This run uses the IHP SG13G2 PDK with a modified .lib file. The gates' delay, capacitance and power values were changed, so the results differ from those of the original IHP SG13G2. The other PDK files (.lef, .gds, wire RC) are unchanged.

==> src/rtl/cpu_pkg.sv <==
// rtl/cpu_pkg.sv - shared CPU types and constants for the instruction-fetch path
//   fetch_state_t : fetch controller states (BOOT, RUN, HALT)
//   IMEM_ADDR_W   : instruction memory word-address width
//   INST_W        : instruction width
//   RESET_PC      : byte PC loaded on entry to RUN
package cpu_pkg;

  typedef enum logic [1:0] {
    BOOT = 2'd0,
    RUN  = 2'd1,
    HALT = 2'd2
  } fetch_state_t;

  localparam int          IMEM_ADDR_W = 10;
  localparam int          INST_W      = 32;
  localparam logic [31:0] RESET_PC    = 32'h0000_0000;

endpackage

==> src/rtl/imem_fetch_ctrl_if.sv <==
// rtl/imem_fetch_ctrl_if.sv - boot stream, memory port and decode handshake bundle
//   boot_*     : program-image load stream (valid/ready, addr, data, done pulse)
//   mem_*      : single write port and combinational read port of the memory
//   redirect_* : branch/jump redirect from execute
//   inst_*     : one-entry output register to decode (valid/ready)
//   fetch_fault: sticky fault flag
//   master     : the fetch controller side; slave: the environment side
interface imem_fetch_ctrl_if #(
  parameter int ADDR_W = 10,
  parameter int DATA_W = 32
);

  logic              boot_valid;
  logic              boot_ready;
  logic [ADDR_W-1:0] boot_addr;
  logic [DATA_W-1:0] boot_data;
  logic              boot_done;

  logic              mem_we;
  logic [ADDR_W-1:0] mem_waddr;
  logic [DATA_W-1:0] mem_wdata;
  logic              mem_re;
  logic [ADDR_W-1:0] mem_raddr;
  logic [DATA_W-1:0] mem_rdata;

  logic              redirect_valid;
  logic [31:0]       redirect_pc;

  logic              inst_valid;
  logic              inst_ready;
  logic [DATA_W-1:0] inst_data;
  logic [31:0]       inst_pc;
  logic              fetch_fault;

  modport master (
    input  boot_valid, boot_addr, boot_data, boot_done,
    input  mem_rdata, redirect_valid, redirect_pc, inst_ready,
    output boot_ready, mem_we, mem_waddr, mem_wdata, mem_re, mem_raddr,
    output inst_valid, inst_data, inst_pc, fetch_fault
  );

  modport slave (
    output boot_valid, boot_addr, boot_data, boot_done,
    output mem_rdata, redirect_valid, redirect_pc, inst_ready,
    input  boot_ready, mem_we, mem_waddr, mem_wdata, mem_re, mem_raddr,
    input  inst_valid, inst_data, inst_pc, fetch_fault
  );

endinterface

==> src/rtl/imem_fetch_ctrl.sv <==
// rtl/imem_fetch_ctrl.sv - instruction-fetch controller owning the instruction memory ports
//   clk : system clock, all state on rising edge
//   rst : asynchronous active-low reset
//   bus : imem_fetch_ctrl_if.master (boot stream, memory ports, redirect, decode handshake)
module imem_fetch_ctrl #(
  parameter int          ADDR_W   = cpu_pkg::IMEM_ADDR_W,
  parameter int          DATA_W   = cpu_pkg::INST_W,
  parameter logic [31:0] RESET_PC = cpu_pkg::RESET_PC
) (
  input  logic                 clk,
  input  logic                 rst,
  imem_fetch_ctrl_if.master    bus
);

  import cpu_pkg::*;

  localparam logic [1:0] ST_BOOT = BOOT;
  localparam logic [1:0] ST_RUN  = RUN;
  localparam logic [1:0] ST_HALT = HALT;

  logic [1:0]        state, state_n;
  logic [31:0]       pc, pc_n;
  logic              iv, iv_n;
  logic [DATA_W-1:0] idata, idata_n;
  logic [31:0]       ipc, ipc_n;
  logic              fault, fault_n;
  logic              pc_legal;

  // Word aligned and inside the 4*2^ADDR_W byte window; anything above faults
  // long before the 32-bit PC could wrap.
  assign pc_legal = (pc[1:0] == 2'b00) && (pc[31:ADDR_W+2] == '0);

  always_comb begin
    state_n   = state;
    pc_n      = pc;
    iv_n      = iv;
    idata_n   = idata;
    ipc_n     = ipc;
    fault_n   = fault;
    bus.boot_ready = 1'b0;
    bus.mem_we     = 1'b0;
    bus.mem_waddr  = bus.boot_addr;
    bus.mem_wdata  = bus.boot_data;
    bus.mem_re     = 1'b0;
    bus.mem_raddr  = pc[ADDR_W+1:2];

    case (state)
      ST_BOOT: begin
        bus.boot_ready = 1'b1;
        bus.mem_we     = bus.boot_valid;
        if (bus.boot_done) begin
          state_n = ST_RUN;
          pc_n    = RESET_PC;
        end
      end

      ST_RUN: begin
        if (bus.redirect_valid) begin
          // Flush wins even over a same-cycle accept by decode.
          iv_n = 1'b0;
          pc_n = bus.redirect_pc;
        end else if (!iv || bus.inst_ready) begin
          if (pc_legal) begin
            bus.mem_re = 1'b1;
            idata_n    = bus.mem_rdata;
            ipc_n      = pc;
            iv_n       = 1'b1;
            pc_n       = pc + 32'd4;
          end else begin
            state_n = ST_HALT;
            iv_n    = 1'b0;
            fault_n = 1'b1;
          end
        end
      end

      default: begin
        // HALT (and the unused encoding) is terminal until reset.
        iv_n    = 1'b0;
        fault_n = 1'b1;
      end
    endcase
  end

  always_ff @(posedge clk or negedge rst) begin
    if (!rst) begin
      state <= ST_BOOT;
      pc    <= RESET_PC;
      iv    <= 1'b0;
      idata <= '0;
      ipc   <= '0;
      fault <= 1'b0;
    end else begin
      state <= state_n;
      pc    <= pc_n;
      iv    <= iv_n;
      idata <= idata_n;
      ipc   <= ipc_n;
      fault <= fault_n;
    end
  end

  assign bus.inst_valid  = iv;
  assign bus.inst_data   = idata;
  assign bus.inst_pc     = ipc;
  assign bus.fetch_fault = fault;

endmodule

==> src/flat_wrapper.sv <==
// flat-port wrapper written by rule: the top's interface ports become plain ports
module imem_fetch_ctrl_flat import cpu_pkg::*;
#(
  parameter int          ADDR_W   = cpu_pkg::IMEM_ADDR_W,
  parameter int          DATA_W   = cpu_pkg::INST_W,
  parameter logic [31:0] RESET_PC = cpu_pkg::RESET_PC
)
  (clk, rst, bus_boot_valid, bus_boot_addr, bus_boot_data, bus_boot_done, bus_mem_rdata, bus_redirect_valid, bus_redirect_pc, bus_inst_ready, bus_boot_ready, bus_mem_we, bus_mem_waddr, bus_mem_wdata, bus_mem_re, bus_mem_raddr, bus_inst_valid, bus_inst_data, bus_inst_pc, bus_fetch_fault);
  imem_fetch_ctrl_if #(.ADDR_W(ADDR_W), .DATA_W(DATA_W)) bus_i ();
  input  logic clk;
  input  logic rst;
  input wire logic [$bits(bus_i.boot_valid)-1:0] bus_boot_valid;
  input wire logic [$bits(bus_i.boot_addr)-1:0] bus_boot_addr;
  input wire logic [$bits(bus_i.boot_data)-1:0] bus_boot_data;
  input wire logic [$bits(bus_i.boot_done)-1:0] bus_boot_done;
  input wire logic [$bits(bus_i.mem_rdata)-1:0] bus_mem_rdata;
  input wire logic [$bits(bus_i.redirect_valid)-1:0] bus_redirect_valid;
  input wire logic [$bits(bus_i.redirect_pc)-1:0] bus_redirect_pc;
  input wire logic [$bits(bus_i.inst_ready)-1:0] bus_inst_ready;
  output wire logic [$bits(bus_i.boot_ready)-1:0] bus_boot_ready;
  output wire logic [$bits(bus_i.mem_we)-1:0] bus_mem_we;
  output wire logic [$bits(bus_i.mem_waddr)-1:0] bus_mem_waddr;
  output wire logic [$bits(bus_i.mem_wdata)-1:0] bus_mem_wdata;
  output wire logic [$bits(bus_i.mem_re)-1:0] bus_mem_re;
  output wire logic [$bits(bus_i.mem_raddr)-1:0] bus_mem_raddr;
  output wire logic [$bits(bus_i.inst_valid)-1:0] bus_inst_valid;
  output wire logic [$bits(bus_i.inst_data)-1:0] bus_inst_data;
  output wire logic [$bits(bus_i.inst_pc)-1:0] bus_inst_pc;
  output wire logic [$bits(bus_i.fetch_fault)-1:0] bus_fetch_fault;
  assign bus_i.boot_valid = bus_boot_valid;
  assign bus_i.boot_addr = bus_boot_addr;
  assign bus_i.boot_data = bus_boot_data;
  assign bus_i.boot_done = bus_boot_done;
  assign bus_i.mem_rdata = bus_mem_rdata;
  assign bus_i.redirect_valid = bus_redirect_valid;
  assign bus_i.redirect_pc = bus_redirect_pc;
  assign bus_i.inst_ready = bus_inst_ready;
  assign bus_boot_ready = bus_i.boot_ready;
  assign bus_mem_we = bus_i.mem_we;
  assign bus_mem_waddr = bus_i.mem_waddr;
  assign bus_mem_wdata = bus_i.mem_wdata;
  assign bus_mem_re = bus_i.mem_re;
  assign bus_mem_raddr = bus_i.mem_raddr;
  assign bus_inst_valid = bus_i.inst_valid;
  assign bus_inst_data = bus_i.inst_data;
  assign bus_inst_pc = bus_i.inst_pc;
  assign bus_fetch_fault = bus_i.fetch_fault;
  imem_fetch_ctrl #(.ADDR_W(ADDR_W), .DATA_W(DATA_W), .RESET_PC(RESET_PC)) u_core (.clk(clk), .rst(rst), .bus(bus_i));
endmodule
==> config.mk <==
export PLATFORM = ihp-sg13g2
export DESIGN_NAME = imem_fetch_ctrl_flat
export DESIGN_NICKNAME = d
export VERILOG_FILES = /design/src/rtl/cpu_pkg.sv /design/src/rtl/imem_fetch_ctrl_if.sv /design/src/rtl/imem_fetch_ctrl.sv /design/src/flat_wrapper.sv
export SDC_FILE = /design/constraint.sdc
export NUM_CORES = 1
export LEC_CHECK = 0
export ABC_CLOCK_PERIOD_IN_PS = 1350
export BUFFER_PORTS_ARGS = -buffer_cell sg13g2_buf_2
export CAP_MARGIN = 10
export CORE_UTILIZATION = 47
export CTS_CLUSTER_DIAMETER = 120
export DETAILED_ROUTE_END_ITERATION = 6
export GPL_ROUTABILITY_DRIVEN = 0
export LIB_FILES = /design/modified/sg13g2_stdcell_typ_1p20V_25C.lib
export PLACE_DENSITY_LB_ADDON = 0.15
export SLEW_MARGIN = 0
export SYNTH_ARGS = -nofsm -noshare
export SYNTH_HDL_FRONTEND = slang
export SYNTH_SLANG_ARGS = --single-unit
==> constraint.sdc <==
create_clock -name clk -period 1.35 [get_ports clk]
set_clock_uncertainty 0.05 [all_clocks]
set_input_delay 0.405 -clock clk [delete_from_list [all_inputs] [get_ports clk]]
set_output_delay 0.405 -clock clk [all_outputs]
set_load 0.01 [all_outputs]
==> ihp-sg13g2_excerpts/config.mk <==
# Some lines of ihp-sg13g2/config.mk
# A value set with ?= is a default, which the design's own settings replace.
export DONT_USE_CELLS += \
sg13g2_lgcp_1 \
sg13g2_sighold \
sg13g2_slgcp_1 \
sg13g2_dfrbp_2
export IO_PLACER_V ?= Metal2
export IO_PLACER_H ?= Metal3
export MIN_ROUTING_LAYER    ?= Metal2
export MAX_ROUTING_LAYER    ?= Metal5
==> ihp-sg13g2_excerpts/tech.lef <==
# Some lines of ihp-sg13g2/lef/sg13g2_tech.lef
LAYER Metal1
  TYPE ROUTING ;
  DIRECTION HORIZONTAL ;
  PITCH 0.42 ;
  WIDTH 0.16 ;
END Metal1
LAYER Metal2
  TYPE ROUTING ;
  DIRECTION VERTICAL ;
  PITCH 0.48 ;
  WIDTH 0.20 ;
END Metal2
LAYER Metal3
  TYPE ROUTING ;
  DIRECTION HORIZONTAL ;
  PITCH 0.42 ;
  WIDTH 0.20 ;
END Metal3
LAYER Metal4
  TYPE ROUTING ;
  DIRECTION VERTICAL ;
  PITCH 0.48 ;
  WIDTH 0.20 ;
END Metal4
LAYER Metal5
  TYPE ROUTING ;
  DIRECTION HORIZONTAL ;
  PITCH 0.42 ;
  WIDTH 0.20 ;
END Metal5
# Some lines of ihp-sg13g2/lef/sg13g2_stdcell.lef
SITE CoreSite
  CLASS CORE ;
  SIZE 0.48 BY 3.78 ;
END CoreSite
==> ihp-sg13g2_excerpts/setRC.tcl <==
# Some lines of ihp-sg13g2/setRC.tcl
# kohm/um and pF/um, for estimates until the routed wires are extracted.
set_layer_rc -layer Metal2 -resistance 2.53519E-03 -capacitance 1.69121E-04
set_layer_rc -layer Metal3 -resistance 1.54329E-03 -capacitance 1.82832E-04
set_layer_rc -layer Metal4 -resistance 6.31424E-04 -capacitance 1.66454E-04
set_layer_rc -layer Metal5 -resistance 6.84051E-04 -capacitance 8.57431E-05
set_wire_rc -signal -resistance 2.07259E-03 -capacitance 1.73072E-04
set_wire_rc -clock -resistance 2.48603E-03 -capacitance 1.44812E-04
==> ihp-sg13g2_excerpts/modified/cells.lib <==
/* Modified .lib (not the original IHP SG13G2 values) */
/* An excerpt, not the whole library; the values are the modified ones that the flow read. It holds,
   for a selection of cell families, the type with the most total area after synthesis (run 1). Some
   cells of the worst setup path after synthesis (run 1) are included. Some of that path's arcs have
   their delay table, with only the index points near the path's slews and loads. Further tables are
   examples, with their first few index points only. Other cells, attributes and tables are omitted.
   */
/* /design/modified/sg13g2_stdcell_typ_1p20V_25C.lib (modified) */
library (sg13g2_stdcell_typ_1p20V_25C) {
  delay_model : table_lookup;
  capacitive_load_unit (1,pf);
  leakage_power_unit : "1pW";
  time_unit : "1ns";
  voltage_unit : "1V";
  nom_voltage : 1.2;
  power_lut_template (POWER_7x7ds1) {
    variable_1 : input_transition_time;
    variable_2 : total_output_net_capacitance;
  }
  lu_table_template (TIMING_DELAY_7x7ds1) {
    variable_1 : input_net_transition;
    variable_2 : total_output_net_capacitance;
  }
  power_lut_template (passive_POWER_7x1ds1) {
    variable_1 : input_transition_time;
  }
  cell (sg13g2_a21o_1) {
    area : 12.7008;
    cell_leakage_power : 245.359;
    pin (X) {
      direction : "output";
      function : "((A1*A2)+B1)";
      timing () {
        related_pin : "A1";
        timing_sense : positive_unate;
        timing_type : combinational;
        cell_rise (TIMING_DELAY_7x7ds1) {
          index_1 ("0.0186, 0.0966, 0.174");
          index_2 ("0.001, 0.0234, 0.039");
          values ( \
            "0.0605765, 0.113595, 0.146605", \
            "0.0874822, 0.140594, 0.173588", \
            "0.10655, 0.160504, 0.193524" \
          );
        }
      }
    }
    pin (A1) {
      direction : "input";
      capacitance : 0.00288063;
    }
    pin (A2) {
      direction : "input";
      capacitance : 0.00297578;
    }
    pin (B1) {
      direction : "input";
      capacitance : 0.00278953;
    }
  }
  cell (sg13g2_and2_1) {
    area : 9.072;
    cell_leakage_power : 308.246;
    pin (X) {
      direction : "output";
      function : "(A*B)";
      timing () {
        related_pin : "A";
        timing_sense : positive_unate;
        timing_type : combinational;
        cell_rise (TIMING_DELAY_7x7ds1) {
          index_1 ("0.0186, 0.0966");
          index_2 ("0.001, 0.0234, 0.039");
          values ( \
            "0.0656345, 0.133731, 0.176997", \
            "0.0975023, 0.166563, 0.209753" \
          );
        }
      }
    }
    pin (A) {
      direction : "input";
      capacitance : 0.00216118;
    }
    pin (B) {
      direction : "input";
      capacitance : 0.0021557;
    }
  }
  cell (sg13g2_buf_1) {
    area : 7.2576;
    cell_leakage_power : 129.071;
    pin (X) {
      direction : "output";
      function : "A";
      timing () {
        related_pin : "A";
        timing_sense : positive_unate;
        timing_type : combinational;
        cell_rise (TIMING_DELAY_7x7ds1) {
          index_1 ("0.0186, 0.0966");
          index_2 ("0.001, 0.0234");
          values ( \
            "0.0313116, 0.0726485", \
            "0.0522738, 0.0940136" \
          );
        }
      }
      internal_power () {
        related_pin : "A";
        rise_power (POWER_7x7ds1) {
          index_1 ("0.0186, 0.0966, 0.174");
          index_2 ("0.001, 0.0234, 0.039");
          values ( \
            "0.00582871, 0.00624691, 0.00623617", \
            "0.00555191, 0.00589469, 0.00597303", \
            "0.00559066, 0.00584212, 0.00585091" \
          );
        }
      }
    }
    pin (A) {
      direction : "input";
      capacitance : 0.00208232;
    }
  }
  cell (sg13g2_dfrbpq_1) {
    area : 48.9888;
    cell_leakage_power : 576.883;
    pin (Q) {
      direction : "output";
      function : "IQ";
      timing () {
        related_pin : "CLK";
        timing_sense : non_unate;
        timing_type : rising_edge;
        cell_rise (TIMING_DELAY_7x7ds1) {
          index_1 ("0.0186, 0.0966, 0.174");
          index_2 ("0.001, 0.0234");
          values ( \
            "0.146933, 0.208263", \
            "0.18225, 0.24412", \
            "0.206379, 0.268135" \
          );
        }
      }
    }
    pin (CLK) {
      direction : "input";
      capacitance : 0.00293586;
      internal_power () {
        rise_power (passive_POWER_7x1ds1) {
          index_1 ("0.0186, 0.0966, 0.174");
          values ( \
            "0.00916884, 0.00884821, 0.00887013" \
          );
        }
      }
    }
    pin (D) {
      direction : "input";
      capacitance : 0.0015048;
    }
    pin (RESET_B) {
      direction : "input";
      capacitance : 0.00539186;
    }
    ff (IQ,IQN) {
      clear : "RESET_B'";
      clocked_on : "CLK";
      next_state : "D";
    }
  }
  cell (sg13g2_inv_1) {
    area : 5.4432;
    cell_leakage_power : 114.666;
    pin (Y) {
      direction : "output";
      function : "!(A)";
      timing () {
        related_pin : "A";
        timing_sense : negative_unate;
        timing_type : combinational;
        cell_rise (TIMING_DELAY_7x7ds1) {
          index_1 ("0.0186, 0.0966, 0.174");
          index_2 ("0.001, 0.0234, 0.039");
          values ( \
            "0.01748, 0.0721624, 0.108916", \
            "0.0338584, 0.108272, 0.146491", \
            "0.0420404, 0.136876, 0.179551" \
          );
        }
      }
    }
    pin (A) {
      direction : "input";
      capacitance : 0.00326889;
    }
  }
  cell (sg13g2_mux2_1) {
    area : 18.144;
    cell_leakage_power : 322.704;
    pin (X) {
      direction : "output";
      function : "(!S*A0)+(S*A1)";
      timing () {
        related_pin : "A0";
        timing_sense : positive_unate;
        timing_type : combinational;
        cell_rise (TIMING_DELAY_7x7ds1) {
          index_1 ("0.0186, 0.0966, 0.174");
          index_2 ("0.001, 0.0234");
          values ( \
            "0.0839835, 0.159055", \
            "0.121735, 0.19716", \
            "0.147425, 0.2238" \
          );
        }
      }
      internal_power () {
        related_pin : "S";
        rise_power (POWER_7x7ds1) {
          index_1 ("0.0186, 0.0966, 0.174");
          index_2 ("0.001, 0.0234, 0.039");
          values ( \
            "0.00862293, 0.0089845, 0.00901063", \
            "0.00853616, 0.00887939, 0.00893487", \
            "0.00850652, 0.00878249, 0.00884101" \
          );
        }
      }
    }
    pin (A0) {
      direction : "input";
      capacitance : 0.00236347;
    }
    pin (A1) {
      direction : "input";
      capacitance : 0.00245192;
    }
    pin (S) {
      direction : "input";
      capacitance : 0.00429276;
    }
  }
  cell (sg13g2_nand2_1) {
    area : 7.2576;
    cell_leakage_power : 192.552;
    pin (Y) {
      direction : "output";
      function : "!(A*B)";
      timing () {
        related_pin : "B";
        timing_sense : negative_unate;
        timing_type : combinational;
        cell_fall (TIMING_DELAY_7x7ds1) {
          index_1 ("0.0186, 0.0966, 0.174");
          index_2 ("0.0234, 0.039, 0.0648");
          values ( \
            "0.13202, 0.197615, 0.306032", \
            "0.170012, 0.236414, 0.345098", \
            "0.20225, 0.271922, 0.382098" \
          );
        }
      }
    }
    pin (A) {
      direction : "input";
      capacitance : 0.00328996;
    }
    pin (B) {
      direction : "input";
      capacitance : 0.00339506;
    }
  }
  cell (sg13g2_nor2b_1) {
    area : 9.072;
    cell_leakage_power : 272.239;
    pin (Y) {
      direction : "output";
      function : "!(A+!B_N)";
      timing () {
        related_pin : "A";
        timing_sense : negative_unate;
        timing_type : combinational;
        cell_rise (TIMING_DELAY_7x7ds1) {
          index_1 ("0.0186, 0.0966");
          index_2 ("0.001, 0.0234, 0.039");
          values ( \
            "0.0300237, 0.142875, 0.219518", \
            "0.049516, 0.172856, 0.249597" \
          );
        }
      }
    }
    pin (A) {
      direction : "input";
      capacitance : 0.00306965;
    }
    pin (B_N) {
      direction : "input";
      capacitance : 0.00237923;
    }
  }
  cell (sg13g2_nor4_1) {
    area : 10.8864;
    pin (Y) {
      direction : "output";
      function : "!(A+B+C+D)";
      timing () {
        related_pin : "C";
        timing_sense : negative_unate;
        timing_type : combinational;
        cell_rise (TIMING_DELAY_7x7ds1) {
          index_1 ("0.0186, 0.0966, 0.174, 0.3294");
          index_2 ("0.001, 0.0234");
          values ( \
            "0.0829867, 0.309866", \
            "0.103331, 0.331829", \
            "0.117765, 0.352638", \
            "0.138774, 0.394607" \
          );
        }
      }
    }
    pin (A) {
      direction : "input";
      capacitance : 0.00313609;
    }
    pin (B) {
      direction : "input";
      capacitance : 0.00315315;
    }
    pin (C) {
      direction : "input";
      capacitance : 0.00312095;
    }
    pin (D) {
      direction : "input";
      capacitance : 0.00297422;
    }
  }
  cell (sg13g2_o21ai_1) {
    area : 9.072;
    cell_leakage_power : 143.103;
    pin (Y) {
      direction : "output";
      function : "!((A1+A2)*B1)";
      timing () {
        related_pin : "A1";
        timing_sense : negative_unate;
        timing_type : combinational;
        cell_rise (TIMING_DELAY_7x7ds1) {
          index_1 ("0.0186, 0.0966");
          index_2 ("0.001, 0.0234, 0.039");
          values ( \
            "0.0507995, 0.169957, 0.251548", \
            "0.0724647, 0.194584, 0.276391" \
          );
        }
      }
    }
    pin (A1) {
      direction : "input";
      capacitance : 0.00296696;
    }
    pin (A2) {
      direction : "input";
      capacitance : 0.00293973;
    }
    pin (B1) {
      direction : "input";
      capacitance : 0.00282447;
    }
  }
  cell (sg13g2_or4_1) {
    area : 14.5152;
    cell_leakage_power : 214.709;
    pin (X) {
      direction : "output";
      function : "(A+B+C+D)";
      timing () {
        related_pin : "A";
        timing_sense : positive_unate;
        timing_type : combinational;
        cell_rise (TIMING_DELAY_7x7ds1) {
          index_1 ("0.0186, 0.0966, 0.174");
          index_2 ("0.001, 0.0234, 0.039");
          values ( \
            "0.0479605, 0.0974056, 0.128777", \
            "0.0785473, 0.127884, 0.159266", \
            "0.0996833, 0.149897, 0.181164" \
          );
        }
      }
    }
    pin (A) {
      direction : "input";
      capacitance : 0.00214792;
    }
    pin (B) {
      direction : "input";
      capacitance : 0.00207263;
    }
    pin (C) {
      direction : "input";
      capacitance : 0.00204544;
    }
    pin (D) {
      direction : "input";
      capacitance : 0.0019773;
    }
  }
}
Results with the modified .lib:
# ---- Yosys cells after proc, flatten, opt, wreduce, memory -nomap -nowiden
# Index checks and enable logic that the tools add are counted.
dict set report classes {
  n_addsub 1
  bitwise 2
  n_reduce_logical 12
  n_eq_ne 7
  muxes 23
}
# op count
set op_table {}
lappend op_table {{32-bit 2-to-1 mux} 4}
lappend op_table {{32-bit case mux with 2 select lines} 1}
lappend op_table {{32-bit by 3-bit adder with 32-bit output (second input constant)} 1}
lappend op_table {{20-bit logical NOT} 1}
lappend op_table {{4-bit AND reduction} 3}
lappend op_table {{1-bit 2-to-1 mux} 11}
lappend op_table {{2-bit 2-to-1 mux} 4}
lappend op_table {{2-bit != test (second input constant)} 3}
lappend op_table {{3-bit by 2-bit != test with 1-bit output (second input constant)} 2}
lappend op_table {{5-bit AND reduction} 1}
lappend op_table {{2-bit logical NOT} 2}
lappend op_table {{1-bit case mux with 2 select lines} 2}
lappend op_table {{2-bit case mux with 2 select lines} 1}
lappend op_table {{2-bit by 1-bit equality test with 1-bit output (second input constant)} 1}
lappend op_table {{2-bit by 1-bit != test with 1-bit output (second input constant)} 1}
lappend op_table {{1-bit inverter} 2}
lappend op_table {{2-bit AND reduction} 1}
lappend op_table {{2-bit nonzero test} 1}
lappend op_table {{1-bit logical AND} 1}
lappend op_table {{1-bit logical NOT} 1}
lappend op_table {{1-bit logical OR} 1}
dict set report totals {
  reg_bits 100
  inputBits 112
  elab_cells 51
}

# ---- Longest topological paths before layout
# Gate-level depths: netlist (run 1).
dict set report logic_depth {
  word_depth 6
  depth_mapped 7
  depth_no_buf 5
}

# ---- Worst setup path after synthesis (run 1)
# No wires, ideal clock.
dict set report synth_timing {
  path_type {input -> output}
  start {input bus_redirect_valid}
  end {output bus_mem_re}
  stages 3
  n_path_buf 0
  path_slack_ps 39
  arrival_time_ps 856
  t_required_ps 895
  cell_sequence {nor2b_1 > nand2_1 > nor4_1}
}
dict set report synth_between {
  elab_chain_cells 2
}
# item line
set synth_rtl {}
lappend synth_rtl {{start, declared} flat_wrapper.sv:17} ;# input wire logic [$bits(bus_i.redirect_valid)-1:0] bus_redirect_valid;
lappend synth_rtl {{1-bit 2-to-1 mux} imem_fetch_ctrl.sv:58} ;# if (bus.redirect_valid) begin
lappend synth_rtl {{1-bit 2-to-1 mux} imem_fetch_ctrl.sv:47} ;# case (state)
lappend synth_rtl {{end, declared} flat_wrapper.sv:24} ;# output wire logic [$bits(bus_i.mem_re)-1:0] bus_mem_re;
# Every way passes these cells.

# ---- Worst setup path after layout (run 1)
dict set report layout_timing {
  start {register u_core.pc[25]}
  end {output bus_mem_re}
}
dict set report layout_between {
  elab_chain_cells 6
}
# item line
set layout_rtl {}
lappend layout_rtl {{start, declared} imem_fetch_ctrl.sv:22} ;# logic [31:0] pc, pc_n;
lappend layout_rtl {{start signal, assigned} imem_fetch_ctrl.sv:95} ;# pc <= pc_n;
lappend layout_rtl {{20-bit logical NOT} imem_fetch_ctrl.sv:31} ;# assign pc_legal = (pc[1:0] == 2'b00) && (pc[31:ADDR_W+2] == '0);
lappend layout_rtl {{1-bit logical AND} imem_fetch_ctrl.sv:31}
lappend layout_rtl {{1-bit 2-to-1 mux} imem_fetch_ctrl.sv:63} ;# if (pc_legal) begin
lappend layout_rtl {{1-bit 2-to-1 mux} imem_fetch_ctrl.sv:62} ;# end else if (!iv || bus.inst_ready) begin
lappend layout_rtl {{1-bit 2-to-1 mux} imem_fetch_ctrl.sv:58}
lappend layout_rtl {{1-bit 2-to-1 mux} imem_fetch_ctrl.sv:47}
# Every way passes these cells.

# ---- The excerpt's cells in the synthesized netlist (run 1)
# cell count total_area_um2
set synth_cells_by_type {}
lappend synth_cells_by_type {dfrbpq_1 100 4898.9}
lappend synth_cells_by_type {mux2_1 44 798.3}
lappend synth_cells_by_type {buf_1 62 450.0}
lappend synth_cells_by_type {nor2b_1 27 244.9}
lappend synth_cells_by_type {a21o_1 19 241.3}
lappend synth_cells_by_type {and2_1 24 217.7}
lappend synth_cells_by_type {nand2_1 13 94.3}
lappend synth_cells_by_type {nor4_1 8 87.1}
lappend synth_cells_by_type {o21ai_1 9 81.6}
lappend synth_cells_by_type {inv_1 11 59.9}
lappend synth_cells_by_type {or4_1 2 29.0}
lappend synth_cells_by_type {{types not in the excerpt (13)} 62 640.0}
lappend synth_cells_by_type {total 381 7843.2}

# ---- Cell delays on the worst setup path before layout (run 1)
# No wires, ideal clock.
dict set report synth_launch {
  path_type {input -> output}
  port_arrival_ns 0.4050
}
# cell arc edges input_slew_ns fanout load_cap_pF arc_delay_ns out_arrival_ns
set synth_arcs {}
lappend synth_arcs {nor2b_1 A->Y fall->rise 0.0000 3 0.0093 0.0661 0.4711}
lappend synth_arcs {nand2_1 B->Y rise->fall 0.0805 9 0.0263 0.1744 0.6455}
lappend synth_arcs {nor4_1 C->Y fall->rise 0.1644 1 0.0100 0.2100 0.8556}
dict set report synth_path_end {
  arrival_time_ns 0.8556
  t_required_ns 0.8950
  path_slack_ns 0.0394
}

Results with the modified .lib:
==> results summary, run 1 <==
The final non-filler cell area came out at slightly below 10000 sq um. The global-route Metal4 utilization came out at less than 1%. In this run the horizontal extent of the chip is 164 microns. The global-route usage over all layers came out at 8.01%.

The total of fill cells in the finished design came out at 828. The tree is rooted in a sg13g2_buf_4. Data on the critical path arrives at its endpoint at 890 ps. The first global-routing pass estimated 24.3 mm of wire. Pin placement for this block handled between 200 and 250 I/O pins.

The maximum number of pins on one net before global-route repair came out at 17. The final hold slack is approximately 200 ps. After clock tree synthesis, the flow added hold-fix buffers numbering 0. At the pin with the least slew margin, the transition time is 180 ps. The global routing Metal2 resource utilization came out at 20.2%.

The worst slew margin relative to its limit is 92.8%. The final reports fail on fanout limit. The count of final max-slew check failures is 0. The number of unique standard cell types used by synthesis came out at 24.

The class of the tightest hold or removal check is flip-flop to flip-flop. STA classifies the critical path endpoint as a primary output. The critical path is of the flip-flop to primary output type. The CTS tree is built. In this run the tool buffered the top-level ports with 148 buffer cells.

The number of nets with antenna violations after detailed routing came out at 0. The least setup slack across all paths after layout is between 1.5 and 2 ps. Across the placement rows, the number of tap cells is 0. Summed over all instances, the cell type with the most area after synthesis is sg13g2_dfrbpq_1. For the worst-skew pair, the clock arrives at the later sink with an insertion delay of 190 ps. The cell area after technology mapping came out at 7840 sq um. The routed length per placed instance is 29.5 microns. In this run the most critical hold path is launched from u_core.bus.inst_pc[18]. The number of antenna violations at the first check in global routing came to 0. The register bit total from synthesis came out at 100. Sequential elements use 62.5% of the synthesized area. The number of setup violations in the final report is 0.

The synthesis warning total came out at 1. The number of global-route vias before repair came out at 3457. The growth of design area from synthesis to finish is 22.9%. For this design, the sink count on the clock tree is 100. The worst hold path terminates at u_core.bus.inst_pc[18]. Buffers inserted during clock tree synthesis total 17. The prevailing post-synth register cell is sg13g2_dfrbpq_1. The leakage power total is approximately 580 nW. After detailed routing, the number of remaining DRC violations is 0. After the first detailed-routing iteration, the DRC count stood at 179. The count of mapped cells out of synthesis is 381. The initial core utilization is 48.9%. Ranked by total cell area, the synthesized netlist is headed by sg13g2_dfrbpq_1, sg13g2_mux2_1, sg13g2_buf_1. The total overflow left after global routing is 0. Prior to clock tree synthesis, the placed netlist has a worst setup slack of 13.9 ps.

The row count came out at 33. The fraction of final layout cells with drive strength greater than 1 is 35.2%. The ratio of routed vias to standard cells came out at ~5.7. The required time of the worst setup path came out at 900 ps. The die height is 164 microns. The maximum achievable frequency is about 0.74 GHz. The post-layout net count is 644. The number of antenna repair diodes is 0. Synthesis produced a netlist with a net count of about 490. The final-report hold violation count came to 0.

In this run the critical register-to-register path is launched from u_core.pc[25]. Detailed placement finished with a half-perimeter wire length of 12.6 mm. The post-synthesis area per instance came out at 20.6 sq um. The routed design has roughly 16 mm of wire. The top cell types in the final layout, fill and taps aside, are sg13g2_buf_2, sg13g2_dfrbpq_1, sg13g2_mux2_1. The number of iterations in the first detailed-routing pass came out at 6. In this run the critical register-to-register path is captured at u_core.bus.inst_data[2].

The total power divided by cell area came out at 629 nW/um^2. The core region is 16000 sq um. The top fanout value on the critical path is 2.

The setup slack of the most critical reg-to-reg path came out at 40 ps. The largest voltage drop on the vdd net came out at 13600 uV. The most common library cell in the layout ignoring fill and taps is sg13g2_buf_2. The cell count of the worst hold path is 1. Across the run, the number of max-cap violations was 0. The maximum number of buffers from clock root to sink came out at 2. For this run, global-route usage on Metal3 was measured as 12.4%. The die covers roughly 27000 sq um.

The via total after detailed routing came out at 3111. The final period demand of the worst path came out at 1350 ps. In this run the biggest area consumer among cell types represents ~62% of the synthesized area. The global routing's busiest layer is Metal2. The number of levels in the clock H-tree came out at 4. The flow ran to the end, but the final reports show violations. Setup repair after global routing could not meet its margin everywhere. STA classifies the critical path startpoint as a flip-flop. The standard cell area after detailed placement came out at 9080 sq um. The worst-case reg-to-reg path depth is 9. The utilization after layout came out at between 60% and 70%. Dividing the final minimum period by the clock period gives 99.9%. The max-fanout violation count is 1. The clock edge transition at the registers on the reported setup and hold paths is 20 ps.
-- per-stage QoR --
step | power [mW] | setup TNS, ps | std cells
after global routing | 6.30 | -2950 | 542
final | 6.07 | 0 | 542
after detailed placement | 4.35 | 0 | 509
after floorplan | 4.14 | 0 | 381
after global placement | 4.33 | 0 | 509
after CTS | 6.10 | -6.95 | 540
-- how the worst max path moves through the flow --
stage	slack (ps)	start	endpoint
floorplan	40	bus_redirect_valid	bus_mem_re
global placement	30	u_core.pc[17]	u_core.bus.inst_pc[3]
detailed placement	10	bus_redirect_valid	u_core.bus.inst_pc[2]
global route	-90	u_core.pc[25]	u_core.bus.inst_data[2]
CTS	-7	u_core.pc[1]	bus_mem_re
finish	2	u_core.pc[25]	bus_mem_re
-- report_power, final --
group	internal (mW)	total, mW	switching, mW
logic	0.291	0.510	0.218
clock network	0.934	1.69	0.753
registers	3.72	3.87	0.154
-- cell usage after synthesis, types with 2 or more instances --
cell,n
sg13g2_a22oi_1,13
sg13g2_nand3_1,5
sg13g2_nand2_1,13
sg13g2_or4_1,2
sg13g2_a21o_1,19
sg13g2_nor4_1,8
sg13g2_buf_1,62
sg13g2_buf_2,7
sg13g2_nor2_1,13
sg13g2_inv_1,11
sg13g2_a21oi_1,6
sg13g2_dfrbpq_1,100
sg13g2_nand4_1,3
sg13g2_o21ai_1,9
sg13g2_and2_1,24
sg13g2_and4_1,2
sg13g2_mux2_1,44
sg13g2_nor2b_1,27
sg13g2_a221oi_1,8
-- final cells by class --
class | instances | area (sq um) | share of cell area (%)
clock inverters | 12 | 65.3 | 0.678
multi-input cells | 201 | 2430 | 25.2
repair buffers | 201 | 1790 | 18.6
flip-flops and latches | 100 | 4900 | 50.9
clock buffers | 17 | 392 | 4.07
inverters | 11 | 59.9 | 0.621
-- cells by family after synthesis --
logic type | synth area share, %
multiplexers | 10.2
AND/OR/NAND/NOR | 12.0
buffers and inverters | 7.31
AO/OA/AOI/OAI | 8.09
flip-flops | 62.5
-- state kept, by name, summed over array words and instances, names as in the netlist --
register                cells
u_core.bus.inst_valid       1
u_core.bus.inst_data       32
u_core.state                2
u_core.pc                  32
u_core.bus.fetch_fault      1
u_core.bus.inst_pc         32
-- routing by layer --
| layer | part of all wire, % | vias to the layer above | wire length [microns] |
|---|---|---|---|
| Metal1 | - | 1659 | - |
| Metal2 | 55 | 1386 | 8800 |
| Metal3 | 43 | 64 | 6920 |
| Metal4 | 1.5 | 2 | 246 |
| Metal5 | 0.031 | - | 5 |
-- worst max-delay path, stage by stage (launching register included) --
cell and delay [ps]:
sg13g2_dfrbpq_2 170, sg13g2_nor4_2 140, sg13g2_nand4_1 160, sg13g2_buf_2 70
sg13g2_nor4_2 90, sg13g2_buf_2 70
-- repair_timing --
action / 4_1_cts / 5_1_grt
resized for setup: 9 / 4
endpoints found under the setup margin: 1 / 50
endpoints found under the hold margin: 0 / 0
setup buffers: 2 / 2
pin swaps: 3 / 2
Note: power is estimated with default switching activity, not from simulation.
==> run 2, diff against run 1 <==
--- a/config.mk
+++ b/config.mk
@@ -8,7 +8,7 @@
 export ABC_CLOCK_PERIOD_IN_PS = 1350
 export BUFFER_PORTS_ARGS = -buffer_cell sg13g2_buf_2
 export CAP_MARGIN = 10
-export CORE_UTILIZATION = 47
+export CORE_UTILIZATION = 44
 export CTS_CLUSTER_DIAMETER = 120
 export DETAILED_ROUTE_END_ITERATION = 6
 export GPL_ROUTABILITY_DRIVEN = 0
Results with the modified .lib:
==> run 2 against run 1 <==
Compared with the run above: the run ends with fanout limit, setup timing unresolved; cell count rose by 0.37%; clock power hardly changed; count of clock-buffer cells in the layout unchanged; via count increased by 2.1%; wire length is 1.5% higher; sequential share of layout area fell by 0.11 points; power about the same; first-iteration DRC count decreased by 37%; fmax shrank 0.39%; worst setup slack lost 5.3 ps; global-route usage decreased by 0.17 points; design area increased by 0.19%; largest power group unchanged.
==> results summary, run 2 (synthesis gave the netlist of run 1 again) <==
The flow ran to the end, but the final reports show violations. The checks that failed: fanout limit, setup timing. The initial detailed-routing violation count came out at 113 (-37%). The first-pass GRT wire length came out at 24.9 mm (+2.9%). The switching power of the nets is 1.13 mW (about the same). The cell count of the worst hold path came out at 1 (unchanged). Leaving out fill and tap cells, the most frequent cell in the layout is sg13g2_buf_2. The I/O pin total was 233 (unchanged). The post-layout net count came to 646 (+0.31%). The final setup TNS is -3.63 ps (-3.63 ps). The leakage power total came out at 666 nW (+15%). The sequential group share of total power is 63.5% (-0.3 points). The worst slew margin relative to its limit came out at 91.7% (-1.1 points).

The detailed-routed wire length on Metal3 came out at 7.90 mm (+14%). The number of levels in the clock H-tree was 4 (unchanged). The portion of total power attributed to combinational logic is 8.7% (+0.3 points). The maximum achievable frequency is 0.739 GHz (-0.39%).

The CTS tree is built. The routed length on Metal2 was 8.17 mm (-7.2%). The required time of the worst setup path came out at 900 ps (about the same). The maximum number of buffers from clock root to sink came out at 2 (unchanged). The via total after detailed routing was 3177 (+2.1%). The number of global-route vias before repair came to 3520 (+1.8%). The placed instance count came out at 513 (+0.79%).

The number of antenna violations at the first check in global routing came out at 0 (unchanged). The detailed-route DRC error count came to 0 (unchanged). The row count was 34 (+3.0%). The period utilization is 100% (+0.39 points).

The clock edge transition at the registers on the reported setup and hold paths is 20 ps (about the same). The type of element launching the critical path is a flip-flop. The number of buffers added by the clock tree synthesis step is 17 (unchanged). The switching power share of the total came out at 18.6% (about the same). The number of clock sinks came out at 100 (unchanged).

The slew of the pin with the lowest slew margin came out at 208 ps (+27.8 ps). The global-route usage over all layers is 7.85% (-0.17 points). The number of tapcells came out at 0 (unchanged). The Metal4 wire length came out at 141 microns (-43%). The largest voltage drop on the vdd net came out at 4660 uV (-66%). The number of iterations in the first detailed-routing pass is 4 (-2). The number of setup violations in the final report came out at 1 (+1). The global-route congestion overflow total is 0 (unchanged). The total power divided by cell area came out at 628 nW/um^2 (-0.21%). The internal cell power was 4.94 mW (about the same).

The signal arrival time at the worst endpoint came to 900 ps (about the same). The standard cell area after detailed placement was 9100 sq um (+0.22%). The routed wire length was 16.2 mm (+1.5%). In the layout the commonest cells are sg13g2_buf_2, sg13g2_dfrbpq_1, sg13g2_mux2_1.

The number of antenna repair diodes came out at 0 (unchanged). The top fanout value on the critical path is 2 (unchanged). The least setup slack across all paths after layout came out at -3.63 ps (-5.26 ps). The worst-case reg-to-reg path depth is 9 (unchanged). The number of nets with antenna violations after detailed routing is 0 (unchanged). The clock power share is 27.8% (about the same). The kind of end point of the critical path is a primary output.

Setup repair after global routing could not meet its margin everywhere. The routed length per placed instance was 29.8 microns (+1.1%). The estimated wirelength of the detail-placed design came to 12.8 mm (+2.1%). The max-cap violation count came out at 0 (unchanged).

The area of the core is 17100 sq um (+6.5%). The maximum number of pins on one net before global-route repair was 17 (unchanged). The count of final max-slew check failures came out at 0 (unchanged). In this run the clock root is driven by a sg13g2_buf_4.

The final-report hold violation count was 0 (unchanged). The final non-filler cell area is 9660 sq um (+0.19%). The die height came out at 169 microns (+2.6%). The max-fanout violation count is 1 (unchanged). In this run the worst hold path is classified as flip-flop to flip-flop.

The worst setup path is of the flip-flop to primary output kind. The clock network latency to the later pin of the worst-skew pair came out at 190 ps (about the same). The horizontal die dimension came out at 169 microns (+2.6%). The ratio of routed vias to standard cells came out at 5.84 (+1.7%). The growth of design area from synthesis to finish is 23.1%. The die outline area came to 28400 sq um (+5.3%). The initial core utilization is 45.9% (-3.0 points). The count of port buffers added during placement came out at 148 (unchanged).

The fraction of final layout cells with drive strength greater than 1 is 34.7% (-0.50 points). The final period demand of the worst path came to 1350 ps (+5.26 ps). The count of non-filler cells in the finished layout came out at 544 (+0.37%).
[run 2: cell types whose count changed in the layout (fill, tap and decap cells not counted), sizes merged]
cell,change
buf,+2
[run 2: worst max-delay path: stages, from the launching register on]
cell	delay, ps
sg13g2_dfrbpq_2	170
sg13g2_nor4_2	130
sg13g2_nand4_1	160
sg13g2_buf_2	80
sg13g2_nor4_2	100
sg13g2_buf_2	70
[run 2: power by group through the flow]
stage	registers (mW)	clock network [mW]	logic [mW]
after floorplan	3.84	0	0.297
after global placement	3.86	0	0.490
after detailed placement	3.86	0	0.498
after CTS	3.85	1.72	0.521
after global routing	3.88	1.85	0.580
final	3.85	1.69	0.525
[run 2: final timing paths]
path                                        start                 endpoint  slack [ps]
setup / recovery                    u_core.pc[28]               bus_mem_re          -4
hold / removal             u_core.bus.inst_pc[23]   u_core.bus.inst_pc[23]         200
setup reg to reg                    u_core.pc[28]  u_core.bus.inst_data[8]          70
hold reg to reg            u_core.bus.inst_pc[23]   u_core.bus.inst_pc[23]         200
max in group asynchronous                     rst   u_core.bus.inst_pc[11]         570
min in group asynchronous                     rst            u_core.pc[23]         340
[run 2: repair_timing]
action / in CTS / in global routing
setup endpoints to repair: 6 / 56
setup buffers: 2 / 0
pin swaps: 3 / 3
gates resized for setup: 6 / 8
hold buffers: 0 / 0
hold endpoints to repair: 0 / 0
[run 2: stage by stage]
step	utilization (%)	hold slack [ps]	setup slack, ps	power, mW
2_1_floorplan	-	197	39.4	4.14
3_3_place_gp	53.3	191	31.3	4.35
3_5_place_dp	53.3	193	-28.4	4.35
4_1_cts	56.3	200	-39.5	6.09
5_1_grt	56.5	207	-80.2	6.31
6_report	56.5	197	-3.63	6.07
[run 2: layout make-up]
| class | count | area [sq um] |
|---|---|---|
| Clock buffer | 17 | 392 |
| Fill cell | 876 | 7430 |
| Multi-Input combinational cell | 201 | 2430 |
| Timing Repair Buffer | 203 | 1810 |
| Inverter | 11 | 59.9 |
| Sequential cell | 100 | 4900 |
| Clock inverter | 12 | 65.3 |
[run 2: layer usage]
metal   track usage [%]  part of all wire (%)  vias up
Metal4           0.0964                  0.87        0
Metal2             18.5                    50     1468
Metal3             13.3                    49       40
Metal5                0                     0        -
Metal1                -                     -     1669
